`src/rtl/dmem_pkg.sv`:
```
// dmem_pkg: shared definitions for the data-memory arbiter.
//   DMEM_DEPTH / DMEM_AW : default memory geometry (256 words, 8-bit index)
//   PORT_CORE / PORT_DMA : requester indices used by the winner signal
//   state_e              : sequencer states
//   acc_t                : the request latched at accept time
//   addr_ok()            : range check against a given depth
package dmem_pkg;

    localparam int   DMEM_DEPTH = 256;
    localparam int   DMEM_AW    = 8;
    localparam logic PORT_CORE  = 1'b0;
    localparam logic PORT_DMA   = 1'b1;

    typedef enum logic {
        IDLE   = 1'b0,
        ACCESS = 1'b1
    } state_e;

    // One in-flight access. err marks an out-of-range address: the access
    // still completes (done + err) but never touches the memory.
    typedef struct packed {
        logic port;
        logic we;
        logic err;
    } acc_t;

    function automatic logic addr_ok(input logic [31:0] addr, input int depth);
        return addr < 32'(depth);
    endfunction

endpackage

```
`src/rtl/dmem_arbiter_rr_arb2.sv`:
```
// rr_arb2: combinational two-way picker.
//   req[1:0]  : request vector, bit 0 = core, bit 1 = DMA
//   last      : port granted most recently
//   prio_mode : 1 = core wins every tie, 0 = the port not granted last wins
//   winner    : chosen port (only meaningful when some req bit is set)
module rr_arb2
    import dmem_pkg::*;
(
    input  logic [1:0] req,
    input  logic       last,
    input  logic       prio_mode,
    output logic       winner
);

    always_comb begin
        winner = PORT_CORE;
        case (req)
            2'b01:   winner = PORT_CORE;
            2'b10:   winner = PORT_DMA;
            2'b11:   winner = prio_mode ? PORT_CORE : ~last;
            default: winner = PORT_CORE;
        endcase
    end

endmodule

```
`src/rtl/dmem_arbiter.sv`:
```
// dmem_arbiter: two-requester arbiter and access sequencer for a single-port
// data memory with combinational read and level-sensitive write.
//   clk, rst_n             : clock, asynchronous active-low reset
//   req/we/addr/wdata 0,1  : requests (port 0 = core, port 1 = DMA)
//   gnt0/gnt1              : one-cycle accept pulse
//   done0/done1            : one-cycle completion pulse
//   err0/err1              : completion with out-of-range address
//   rdata                  : read data, valid while a done is high
//   mem_addr/mem_wdata     : registered memory address / write data
//   mem_read/mem_write     : registered one-cycle strobes
//   mem_rdata              : memory read data
// Timeline of one access: accept edge -> gnt cycle (state ACCESS) -> strobe
// cycle (state back in IDLE, can already accept the next request) -> done.
module dmem_arbiter
    import dmem_pkg::*;
#(
    parameter int DEPTH         = DMEM_DEPTH,
    parameter bit CORE_PRIORITY = 1'b0
) (
    input  logic        clk,
    input  logic        rst_n,
    input  logic        req0,
    input  logic        we0,
    input  logic [31:0] addr0,
    input  logic [31:0] wdata0,
    input  logic        req1,
    input  logic        we1,
    input  logic [31:0] addr1,
    input  logic [31:0] wdata1,
    output logic        gnt0,
    output logic        gnt1,
    output logic        done0,
    output logic        done1,
    output logic        err0,
    output logic        err1,
    output logic [31:0] rdata,
    output logic [31:0] mem_addr,
    output logic        mem_read,
    output logic        mem_write,
    output logic [31:0] mem_wdata,
    input  logic [31:0] mem_rdata
);

    state_e      state_q, state_d;
    logic        last_q, last_d;
    acc_t        acc_q, acc_d;
    logic        fin_q, fin_d;      // strobe cycle in progress, complete at its end
    logic        gnt0_q, gnt0_d;
    logic        gnt1_q, gnt1_d;
    logic        done0_q, done0_d;
    logic        done1_q, done1_d;
    logic        err0_q, err0_d;
    logic        err1_q, err1_d;
    logic [31:0] rdata_q, rdata_d;
    logic [31:0] mem_addr_q, mem_addr_d;
    logic [31:0] mem_wdata_q, mem_wdata_d;
    logic        mem_read_q, mem_read_d;
    logic        mem_write_q, mem_write_d;

    logic        winner;
    logic        sel_we;
    logic [31:0] sel_addr;
    logic [31:0] sel_wdata;
    logic        sel_ok;

    rr_arb2 u_arb (
        .req       ({req1, req0}),
        .last      (last_q),
        .prio_mode (CORE_PRIORITY),
        .winner    (winner)
    );

    assign sel_we    = (winner == PORT_DMA) ? we1    : we0;
    assign sel_addr  = (winner == PORT_DMA) ? addr1  : addr0;
    assign sel_wdata = (winner == PORT_DMA) ? wdata1 : wdata0;
    assign sel_ok    = addr_ok(sel_addr, DEPTH);

    always_comb begin
        state_d     = state_q;
        last_d      = last_q;
        acc_d       = acc_q;
        fin_d       = 1'b0;
        gnt0_d      = 1'b0;
        gnt1_d      = 1'b0;
        done0_d     = 1'b0;
        done1_d     = 1'b0;
        err0_d      = 1'b0;
        err1_d      = 1'b0;
        rdata_d     = rdata_q;
        mem_addr_d  = mem_addr_q;
        mem_wdata_d = mem_wdata_q;
        mem_read_d  = 1'b0;
        mem_write_d = 1'b0;

        // Completion of the access whose strobe is up now. mem_addr is still
        // the accepted address here, so mem_rdata belongs to this access even
        // if a new request is accepted on the same edge.
        if (fin_q) begin
            done0_d = (acc_q.port == PORT_CORE);
            done1_d = (acc_q.port == PORT_DMA);
            err0_d  = (acc_q.port == PORT_CORE) && acc_q.err;
            err1_d  = (acc_q.port == PORT_DMA) && acc_q.err;
            rdata_d = (!acc_q.we && !acc_q.err) ? mem_rdata : '0;
        end

        case (state_q)
            IDLE: begin
                if (req0 || req1) begin
                    acc_d.port = winner;
                    acc_d.we   = sel_we;
                    acc_d.err  = !sel_ok;
                    last_d     = winner;
                    gnt0_d     = (winner == PORT_CORE);
                    gnt1_d     = (winner == PORT_DMA);
                    // Bus only moves for a legal address, so a later write
                    // strobe never sees a changing address.
                    if (sel_ok) begin
                        mem_addr_d  = sel_addr;
                        mem_wdata_d = sel_wdata;
                    end
                    state_d = ACCESS;
                end
            end
            ACCESS: begin
                mem_read_d  = !acc_q.we && !acc_q.err;
                mem_write_d = acc_q.we && !acc_q.err;
                fin_d       = 1'b1;
                state_d     = IDLE;
            end
            default: state_d = IDLE;
        endcase
    end

    always_ff @(posedge clk or negedge rst_n) begin
        if (!rst_n) begin
            state_q     <= IDLE;
            last_q      <= PORT_DMA;
            acc_q       <= '0;
            fin_q       <= 1'b0;
            gnt0_q      <= 1'b0;
            gnt1_q      <= 1'b0;
            done0_q     <= 1'b0;
            done1_q     <= 1'b0;
            err0_q      <= 1'b0;
            err1_q      <= 1'b0;
            rdata_q     <= '0;
            mem_addr_q  <= '0;
            mem_wdata_q <= '0;
            mem_read_q  <= 1'b0;
            mem_write_q <= 1'b0;
        end else begin
            state_q     <= state_d;
            last_q      <= last_d;
            acc_q       <= acc_d;
            fin_q       <= fin_d;
            gnt0_q      <= gnt0_d;
            gnt1_q      <= gnt1_d;
            done0_q     <= done0_d;
            done1_q     <= done1_d;
            err0_q      <= err0_d;
            err1_q      <= err1_d;
            rdata_q     <= rdata_d;
            mem_addr_q  <= mem_addr_d;
            mem_wdata_q <= mem_wdata_d;
            mem_read_q  <= mem_read_d;
            mem_write_q <= mem_write_d;
        end
    end

    assign gnt0      = gnt0_q;
    assign gnt1      = gnt1_q;
    assign done0     = done0_q;
    assign done1     = done1_q;
    assign err0      = err0_q;
    assign err1      = err1_q;
    assign rdata     = rdata_q;
    assign mem_addr  = mem_addr_q;
    assign mem_wdata = mem_wdata_q;
    assign mem_read  = mem_read_q;
    assign mem_write = mem_write_q;

endmodule

```
`config.mk`:
```
export PLATFORM = ihp-sg13g2
export DESIGN_NAME = dmem_arbiter
export DESIGN_NICKNAME = d
export VERILOG_FILES = /design/src/rtl/dmem_pkg.sv /design/src/rtl/dmem_arbiter_rr_arb2.sv /design/src/rtl/dmem_arbiter.sv
export SDC_FILE = /design/constraint.sdc
export NUM_CORES = 1
export LEC_CHECK = 0
export ABC_AREA = 1
export BUFFER_PORTS_ARGS = -buffer_cell sg13g2_buf_2
export CORE_MARGIN = 24
export CORE_UTILIZATION = 32
export DETAILED_ROUTE_END_ITERATION = 7
export PLACE_DENSITY = 0.64
export SLEW_MARGIN = 20
export SYNTH_ARGS = -nofsm -noshare
export SYNTH_HDL_FRONTEND = slang
export SYNTH_SLANG_ARGS = --single-unit
```
`constraint.sdc`:
```
create_clock -name clk -period 1.5 [get_ports clk]
set_input_delay 0.15 -clock clk [delete_from_list [all_inputs] [get_ports clk]]
set_output_delay 0.15 -clock clk [all_outputs]
set_load 0.1 [all_outputs]
```
==> results.py, run 1 <==
metrics = {
    "run_status": {
        "status": "complete, but fails checks",
        "violations": "fanout limit",
    },
    "sta": {
        "drv_fanout": 1,
        "hold_viol": 0,
        "rsz0062_at_grt": "true",
        "whs_ns": 0.02611,
        "clock.fmax_mhz": 684.6,
        "slew_violations": 0,
        "tightest_slew_ns": 0.4172,
        "relSlewSlack_pct": 83.36,
        "skew_ns": 0.01294,
        "fin_tns_setup_ns": 0,
        "setup_viol": 0,
        "fin_crit_sh_pct": 97.38,
        "layout_min_cycle_time_ns": 1.461,
    },
    "die": {
        "dieArea_sq_um": 50540,
        "row_count": 46,
        "core_area_sq_um": 30710,
        "start_util_pct": 32.57,
        "well_tap_count": 0,
        "io_pins": 270,
        "die_w_um": 224.8,
        "dieHeight_um": 224.8,
    },
    "synth": {
        "yosysSeqAreaShare_pct": 53.87,
        "yosys_warnings": 1,
        "syn-num-nets": 720,
        "synth_cells": 554,
        "synth.ff_latch_count": 110,
        "syn_avg_cell_area_sq_um": 18.06,
        "synth.distinct_cells": 26,
        "netlist_area_sq_um": 10000,
    },
    "clock_tree": {
        "cts.sinks": 110,
        "clkLatencyLatePin_ns": 0.30,
        "cts_tree": "done",
        "root_buffer": "buf_8",
        "clock_path_buffers": 2,
        "clkTransAtPathRegs_ns": 0.03,
        "h-tree-depth": 4,
        "cts-buffers-inserted": 17,
    },
    "min_path": {
        "holdCritPathClass": "in2reg",
        "worstHoldEndpoint": "rdata[24]",
        "hp-start": "mem_rdata[24]",
        "min_path_cells": 3,
    },
    "place": {
        "gp_congestion": 0.6051,
        "numPortBuffers": 269,
        "dp_hpwl_um": 22500,
    },
    "setup_path": {
        "end_kind": "flip-flop",
        "reg2reg_to": "mem_addr[21]",
        "rrSetupSlack_ns": 0.04,
        "critPathBufInv": 5,
        "arrival_ns": 1.65,
        "max_stage_delay_ns": 0.20,
        "cp_slowest_cell": "dfrbpq_2",
        "cp_common_cell": "nand2_2",
        "r2r-start": "last_q",
        "startpoint_type": "flip-flop",
        "required_ns": 1.69,
        "critical_path_class": "reg2reg",
        "reg2reg_depth": 14,
        "path_cells": "inv_4 -> nand2_2 -> nand2_2 -> buf_8 -> buf_16 -> o21ai_1 -> nand2_2 -> nor2_2 -> nand2_2 -> nor2_2 -> nand2_2 -> buf_4 -> buf_2 -> and2_1",
        "path_delay_family": "simple AND/OR/NAND/NOR gates",
        "crit_cells": 14,
        "crit_fanout": 8,
    },
    "detailed_routing": {
        "routed_via_density": 5.226,
        "route.detailed.drc": 0,
        "drt_wl_total_um": 27340,
        "vias": 4792,
        "drtIter0Drc": 174,
        "detail-route-antenna-nets": 0,
        "drtPass1Iterations": 4,
        "drt-wirelength-per-cell_um": 29.81,
    },
    "global_route": {
        "grt_pass1_wl_um": 39050,
        "grt_max_degree": 17,
        "grt_overflow": 0,
        "grt_usage_pct": 6.975,
        "grt_pass1_vias": 5263,
        "antenna_found_initial": 0,
    },
    "final_layout": {
        "n_antenna_cell": 0,
        "nFillCells": 1802,
        "layout.nets": 1083,
        "final_cell_mix": "285 x buf_2, 109 x dfrbpq_1, 94 x nand2_2, 78 x nand3_1, 51 x buf_1",
        "final_common_cell": "buf_2",
        "drive_above_1_share_pct": 47.98,
        "post-route-util_pct": 46.10,
        "areaGrowthSynthToFinish_pct": 41.56,
    },
    "pwr": {
        "static-leakage-power_nw": 1152,
        "p_per_area_nw_per_um2": 509.2,
        "vdd_drop_max_mv": 13.80,
    },
    "job": {
        "cap_viol_max_count": 0,
    },
}
-- layout make-up --
cell class,instances,area [sq um],area share [%]
multi-input combinational,358,3772,26.64
clock buffer,17,749.3,5.292
inverter,48,272.2,1.922
timing repair buffer,382,3964,28.00
clock inverter,2,10.89,0.07688
sequential,110,5391,38.07
-- worst max-delay path by stage --
stage               startpoint            end  slack [ns]
floorplan               last_q    mem_addr[0]        0.17
global placement          req0   mem_addr[14]       0.004
detailed placement        req1  mem_wdata[17]       -0.17
CTS                     last_q  mem_wdata[10]       0.005
global route            last_q   mem_addr[21]        -0.1
finish                  last_q   mem_addr[21]        0.04
-- metal layers --
layer | wire length (um) | GRT usage [%]
Metal2 | 13690 | 15.59
Metal3 | 13440 | 12.57
Metal4 | 215 | 0
Metal5 | 0 | 0
-- sequential cells by signal (all words and copies together), names as in the netlist --
signal,cells
rdata,32
mem_addr,32
mem_wdata,32
done0,1
gnt1,1
mem_write,1
done1,1
mem_read,1
err0,1
gnt0,1
fin_q,1
last_q,1
err1,1
state_q,1
acc_q,3
-- logic make-up after synthesis --
kind of cell / after synthesis / synth area share, %
buf+inv: 86 / 8.852
mux: 40 / 7.256
compound gates: 43 / 4.045
flops: 110 / 53.87
simple gates: 275 / 25.98
-- power by group --
group	internal [mW]	total, mW	switching (mW)
clock	1.60	2.45	0.845
sequential	4.02	4.04	0.0198
combinational	0.369	0.726	0.357
total	5.99	7.21	1.22
-- metrics by stage --
step / power, mW / std cells / area, sq um / setup slack, ns
after floorplan: 4.437 / 554 / 10000 / 0.1730
after global placement: 4.730 / 871 / 12700 / 0.003565
after detailed placement: 4.734 / 872 / 12710 / -0.1652
after CTS: 7.212 / 900 / 13630 / 0.004870
after global routing: 7.429 / 917 / 14160 / -0.09643
final: 7.210 / 917 / 14160 / 0.03925
-- repair_timing --
item                                    CTS  global route
hold endpoints to repair                  7            11
hold buffers                              7            11
pin swaps                                 3            12
setup buffers                             2             6
endpoints found under the setup margin   36            60
resized for setup                         8            40
-- synth_stat cells, drive strengths merged --
cell	number	area, sq um
and3	1	12.70
nor2	14	116.1
and2	24	217.7
nand2b	27	266.7
dfrbpq	110	5389
nor2b	3	30.84
inv	48	272.2
buf	38	613.3
nand2	125	1212
nor3	3	34.47
a22oi	1	10.85
a21o	2	25.40
o21ai	39	353.8
a21oi	1	14.52
nand3	78	707.6
mux2	40	725.8
-- tightest hold or removal path: stages --
cell and delay [ns]:
buf_2 0.06, nand3_1 0.04, o21ai_1 0.04
Power figures use the tool's default switching activity.
==> run 2: changes to the inputs <==
--- a/config.mk
+++ b/config.mk
@@ -5,12 +5,11 @@
 export SDC_FILE = /design/constraint.sdc
 export NUM_CORES = 1
 export LEC_CHECK = 0
-export ABC_AREA = 1
 export BUFFER_PORTS_ARGS = -buffer_cell sg13g2_buf_2
 export CORE_MARGIN = 24
 export CORE_UTILIZATION = 32
 export DETAILED_ROUTE_END_ITERATION = 7
-export PLACE_DENSITY = 0.64
+export PLACE_DENSITY = 0.67
 export SLEW_MARGIN = 20
 export SYNTH_ARGS = -nofsm -noshare
 export SYNTH_HDL_FRONTEND = slang
==> run 2 against run 1 <==
Wire length is 17% lower. Sequential share of layout area is 8.1 points higher. Global-route usage is 0.23 points lower. Worst setup slack better by 0.13 ns. Total power is 3.8% lower. Largest cell class unchanged. Sequential power hardly changed. Maximum frequency is 9.6% higher. Clock power is 2% lower. Highest routed layer unchanged. Non-clock buffer count is 66 lower. The flow still finishes with violations (fanout limit). Critical path depth is 6 lower.
==> results.py, run 2 <==
metrics = {
    "run_status": {
        "status": "complete, but fails checks",
        "violations": "fanout limit",
    },
    "sta": {
        "fin_crit_sh_pct": 88.82,
        "hold_viol": 0,
        "skew_ns": 0.002726,
        "clock.fmax_mhz": 750.6,
        "slew_violations": 0,
        "whs_ns": 0.03267,
        "rsz0062_at_grt": "false",
        "tightest_slew_ns": 0.4754,
        "setup_viol": 0,
        "layout_min_cycle_time_ns": 1.332,
        "drv_fanout": 1,
        "fin_tns_setup_ns": 0,
        "relSlewSlack_pct": 81.04,
    },
    "clock_tree": {
        "clkTransAtPathRegs_ns": 0.03,
        "cts.sinks": 110,
        "hold_buffers": 0,
        "cts_setup_buffers": 0,
        "clock_path_buffers": 2,
        "cts-resized-gates": 0,
        "clkLatencyLatePin_ns": 0.30,
        "cts-buffers-inserted": 17,
        "root_buffer": "buf_8",
        "h-tree-depth": 4,
        "cts_tree": "done",
    },
    "synth": {
        "yosys_warnings": 1,
        "syn-num-nets": 512,
        "synth_top_area_share_pct": 65.20,
        "netlist_area_sq_um": 8266,
        "synth.ff_latch_count": 110,
        "post-synth-top-count-cell": "dfrbpq_1",
        "yosys-top-cells-area": "dfrbpq_1 65%, mux2_1 18%, a22oi_1 4.2%",
        "syn_avg_cell_area_sq_um": 23.89,
        "yosysSeqAreaShare_pct": 65.20,
        "yosysTopAreaCell": "dfrbpq_1",
        "synth_cells": 346,
        "synthTopCellsByCount": "110 x dfrbpq_1, 82 x mux2_1, 36 x inv_1",
        "synth.distinct_cells": 22,
        "ys.flop_type": "dfrbpq_1",
    },
    "final_layout": {
        "post-route-util_pct": 47.01,
        "finalNonFillerCells": 663,
        "final_cell_mix": "278 x buf_2, 110 x dfrbpq_1, 82 x mux2_1, 38 x inv_1, 33 x buf_1",
        "final_common_cell": "buf_2",
        "n_antenna_cell": 0,
        "layout.nets": 829,
        "areaGrowthSynthToFinish_pct": 41.29,
        "drive_above_1_share_pct": 45.40,
    },
    "setup_path": {
        "max_stage_delay_ns": 0.19,
        "path_delay_family": "compound AO/OA/AOI/OAI gates",
        "required_ns": 1.69,
        "crit_fanout": 8,
        "critical_path_class": "reg2reg",
        "startpoint_type": "flip-flop",
        "cp_slowest_cell": "dfrbpq_1",
        "critPathBufInv": 3,
        "arrival_ns": 1.52,
        "end_kind": "flip-flop",
        "path_cells": "nand2b_2 -> a21o_1 -> a221oi_1 -> o21ai_1 -> buf_4 -> buf_4 -> buf_1 -> and2_1",
        "cp_common_cell": "buf_4",
    },
    "detailed_routing": {
        "drtPass1Iterations": 4,
        "routed_via_density": 5.388,
        "drtIter0Drc": 118,
        "drt-wirelength-per-cell_um": 34.30,
        "drt_wl_total_um": 22740,
        "route.detailed.drc": 0,
        "detail-route-antenna-nets": 0,
        "vias": 3572,
    },
    "place": {
        "numPortBuffers": 269,
        "gp_congestion": 0.6285,
        "dp_cells": 644,
        "dp_hpwl_um": 19540,
    },
    "pwr": {
        "p_per_area_nw_per_um2": 593.9,
        "static-leakage-power_nw": 910.4,
        "vdd_drop_max_mv": 13.95,
    },
    "die": {
        "row_count": 41,
        "start_util_pct": 33.27,
        "dieHeight_um": 208.7,
        "io_pins": 270,
        "core_area_sq_um": 24850,
        "die_w_um": 208.7,
        "dieArea_sq_um": 43570,
        "well_tap_count": 0,
    },
    "min_path": {
        "holdCritPathClass": "in2reg",
    },
    "global_route": {
        "grt_pass1_vias": 4102,
        "grt_pass1_wl_um": 31600,
        "grt_overflow": 0,
        "grt_usage_pct": 6.747,
        "grt_max_degree": 17,
        "antenna_found_initial": 0,
    },
    "job": {
        "cap_viol_max_count": 0,
    },
}
[run 2: cell type report]
class | count | area, sq um
Clock buffer | 17 | 749.3
Inverter | 36 | 196.0
Clock inverter | 2 | 10.89
Multi-Input combinational cell | 182 | 2482
Fill cell | 1430 | 13170
Timing Repair Buffer | 316 | 2852
Sequential cell | 110 | 5389
[run 2: metal layers]
metal	GRT usage, %	wire length (um)	share of wire (%)	vias up
Metal1	-	-	-	1924
Metal2	15.09	11210	49	1634
Metal3	12.16	11500	51	14
Metal5	0	0	0	-
Metal4	0	40	0.18	0
[run 2: worst min-delay path, stage by stage]
cell,delay [ns]
buf_2,0.06
a22oi_1,0.06
inv_1,0.03
[run 2: path summary, 6_finish.rpt]
check / start / to / slack, ns / cells past startpoint
worst max-delay path: last_q / mem_addr[14] / 0.17 / 8
worst min-delay path: mem_rdata[10] / rdata[10] / 0.03 / 3
worst max register to register: last_q / mem_addr[14] / 0.17 / 8
worst min register to register: state_q / fin_q / 0.25 / 0
max in group asynchronous: rst_n / mem_addr[17] / 0.87 / 3
min in group asynchronous: rst_n / mem_wdata[8] / 0.10 / 1
[run 2: metrics by stage]
stage,setup slack [ns],instance area (sq um),power [mW]
after floorplan,0.3550,8266,4.313
final,0.1677,11680,6.936
after detailed placement,0.1042,10920,4.576
after CTS,0.1524,11680,6.992
after global placement,0.1442,10920,4.564
after global routing,0.04580,11680,7.133
[run 2: cells by family (layout without fill, tap and decap cells)]
| logic type | after synthesis | count (layout) | share of synthesized area, % |
|---|---|---|---|
| AOI/OAI and AO/OA | 38 | 38 | 5.056 |
| buffers and inverters | 54 | 371 | 4.786 |
| DFF | 110 | 110 | 65.20 |
| muxes | 82 | 82 | 18.00 |
| and+or+nand+nor | 62 | 62 | 6.959 |
[run 2: power breakdown]
part           switching, mW  internal (mW)  total, mW
Clock                  0.799           1.60       2.40
Combinational          0.254          0.251      0.505
Sequential            0.0144           4.02       4.03
Total                   1.07           5.87       6.94
==> run 3: changes to the inputs <==
--- a/config.mk
+++ b/config.mk
@@ -10,6 +10,8 @@
 export CORE_UTILIZATION = 32
 export DETAILED_ROUTE_END_ITERATION = 7
 export PLACE_DENSITY = 0.67
+export REMOVE_ABC_BUFFERS = 1
+export SETUP_SLACK_MARGIN = 0.02
 export SLEW_MARGIN = 20
 export SYNTH_ARGS = -nofsm -noshare
 export SYNTH_HDL_FRONTEND = slang
==> run 3 against run 2 <==
The run still ends with fanout limit unresolved. Final area hardly changed. Die area stayed put. First-iteration DRC count shrank 13%. Via count rose by 1.5%. Clock skew decreased by 0.00086 ns. Clock-buffer cell count did not move. Utilization hardly changed. Maximum frequency shrank 0.31%. Flip-flop and latch count unchanged. Register-to-register slack about the same. Non-clock buffer count is 4 higher. Worst setup slack worse by 0.0042 ns. Critical endpoint is now mem_wdata[25]. Largest cell class unchanged. Highest routed layer unchanged.
==> results.py, run 3 (synthesized netlist as in run 2, its figures left out) <==
metrics = {
    "pwr": {
        "switching_power_mw": 1.039,
        "p_per_area_nw_per_um2": 590.7,
        "internal_power_mw": 5.863,
        "static-leakage-power_nw": 906.8,
        "power_frac_comb_pct": 7.2,
        "vdd_drop_max_mv": 3.999,
        "clockPowerShare_pct": 34.4,
        "power_mw": 6.902,
        "switching_share_pct": 15.05,
        "seqPwrFrac_pct": 58.4,
    },
    "sta": {
        "slew_violations": 0,
        "drv_fanout": 1,
        "relSlewSlack_pct": 83.56,
        "hold_viol": 0,
        "skew_ns": 0.001867,
        "fin_crit_sh_pct": 89.10,
        "clock.fmax_mhz": 748.2,
        "tightest_slew_ns": 0.4122,
        "layout_min_cycle_time_ns": 1.337,
        "setup_viol": 0,
        "rsz0062_at_grt": "false",
    },
    "run_status": {
        "status": "complete, but fails checks",
        "violations": "fanout limit",
    },
    "setup_path": {
        "critical_path_class": "reg2reg",
        "crit_path_end": "mem_wdata[25]",
        "end_kind": "flip-flop",
        "reg2reg_to": "mem_wdata[25]",
        "rrSetupSlack_ns": 0.16,
        "startpoint_type": "flip-flop",
        "crit_fanout": 8,
        "required_ns": 1.68,
        "arrival_ns": 1.51,
        "r2r-start": "last_q",
        "reg2reg_depth": 7,
        "critPathLaunch": "last_q",
    },
    "place": {
        "dp_hpwl_um": 19610,
        "numPortBuffers": 269,
        "place_area_sq_um": 10910,
        "gp_congestion": 0.5924,
    },
    "final_layout": {
        "n_antenna_cell": 0,
        "fin_area_sq_um": 11680,
        "final_common_cell": "buf_2",
        "layout.nets": 833,
        "areaGrowthSynthToFinish_pct": 41.35,
        "final_cell_mix": "278 x buf_2, 110 x dfrbpq_1, 82 x mux2_1, 38 x inv_1, 38 x buf_1",
        "drive_above_1_share_pct": 44.83,
    },
    "detailed_routing": {
        "drtPass1Iterations": 4,
        "drtIter0Drc": 103,
        "drt_wl_total_um": 22490,
        "detail-route-antenna-nets": 0,
        "routed_via_density": 5.436,
        "drt-wirelength-per-cell_um": 33.71,
        "route.detailed.drc": 0,
        "vias": 3626,
    },
    "clock_tree": {
        "cts_tree": "done",
        "clock_path_buffers": 2,
        "cts.sinks": 110,
        "cts_setup_buffers": 0,
        "cts-resized-gates": 0,
        "clkTransAtPathRegs_ns": 0.03,
        "clkLatencyLatePin_ns": 0.29,
        "cts-buffers-inserted": 17,
        "h-tree-depth": 4,
        "root_buffer": "buf_8",
    },
    "die": {
        "core_area_sq_um": 24850,
        "io_pins": 270,
        "start_util_pct": 33.27,
        "dieArea_sq_um": 43570,
        "die_w_um": 208.7,
        "well_tap_count": 0,
        "row_count": 41,
        "dieHeight_um": 208.7,
    },
    "global_route": {
        "antenna_found_initial": 0,
        "grt_pass1_wl_um": 31450,
        "grt_max_degree": 17,
        "grt_pass1_vias": 4064,
        "grt_usage_pct": 6.733,
        "grt_overflow": 0,
    },
    "job": {
        "cap_viol_max_count": 0,
    },
    "min_path": {
        "holdCritPathClass": "in2reg",
    },
}
[run 3: power by group through the flow]
stage                     clock network, mW  registers, mW  logic, mW
after detailed placement                  0           4.07      0.499
after floorplan                           0           4.14      0.174
final                                  2.37           4.03      0.496
after CTS                              2.43           4.03      0.500
after global routing                   2.53           4.03      0.536
after global placement                    0           4.07      0.490
[run 3: metal layers]
| layer | GRT usage [%] | wire length [um] |
|---|---|---|
| Metal4 | 0 | 117 |
| Metal3 | 11.97 | 11050 |
| Metal2 | 15.28 | 11320 |
| Metal5 | 0 | 0 |
[run 3: repair_timing]
item | 4_1_cts | 5_1_grt
endpoints found under the setup margin | 0 | 1
hold buffers | 0 | 1
hold endpoints to repair | 0 | 1
[run 3: how the worst min path moves through the flow]
stage | startpoint | end | slack (ns) | cells past startpoint
6_report | mem_rdata[28] | rdata[28] | 0.03 | 3
3_5_place_dp | state_q | fin_q | 0.23 | 0
4_1_cts | mem_rdata[10] | rdata[10] | 0.007 | 3
5_1_grt | mem_rdata[10] | rdata[10] | 0.004 | 3
3_3_place_gp | state_q | fin_q | 0.23 | 0
2_1_floorplan | state_q | fin_q | 0.21 | 0
[run 3: cell type report]
cell class	instances	area, sq um
Clock buffer	17	749.3
Clock inverter	2	10.89
Fill cell	1426	13160
Inverter	36	196.0
Multi-Input combinational cell	182	2482
Sequential cell	110	5389
Timing Repair Buffer	320	2858
[run 3: worst max-delay path, stage by stage (launching register included)]
cell,delay (ns)
dfrbpq_1,0.19
nand2b_2,0.11
and2_1,0.13
nor3_1,0.06
o21ai_1,0.19
buf_4,0.19
buf_2,0.15
mux2_1,0.18
[run 3: metrics by stage]
stage | std cells | setup TNS (ns) | worst slack [ns] | utilization, % | hold slack (ns)
floorplan | 328 | -147.58 | -2.133 | - | 0.2126
global placement | 647 | 0 | 0.1416 | 43.90 | 0.2333
detailed placement | 647 | 0 | 0.08786 | 43.90 | 0.2347
CTS | 666 | 0 | 0.1253 | 46.96 | 0.006796
global route | 667 | 0 | 0.02246 | 47.03 | 0.003780
finish | 667 | 0 | 0.1635 | 47.03 | 0.03122
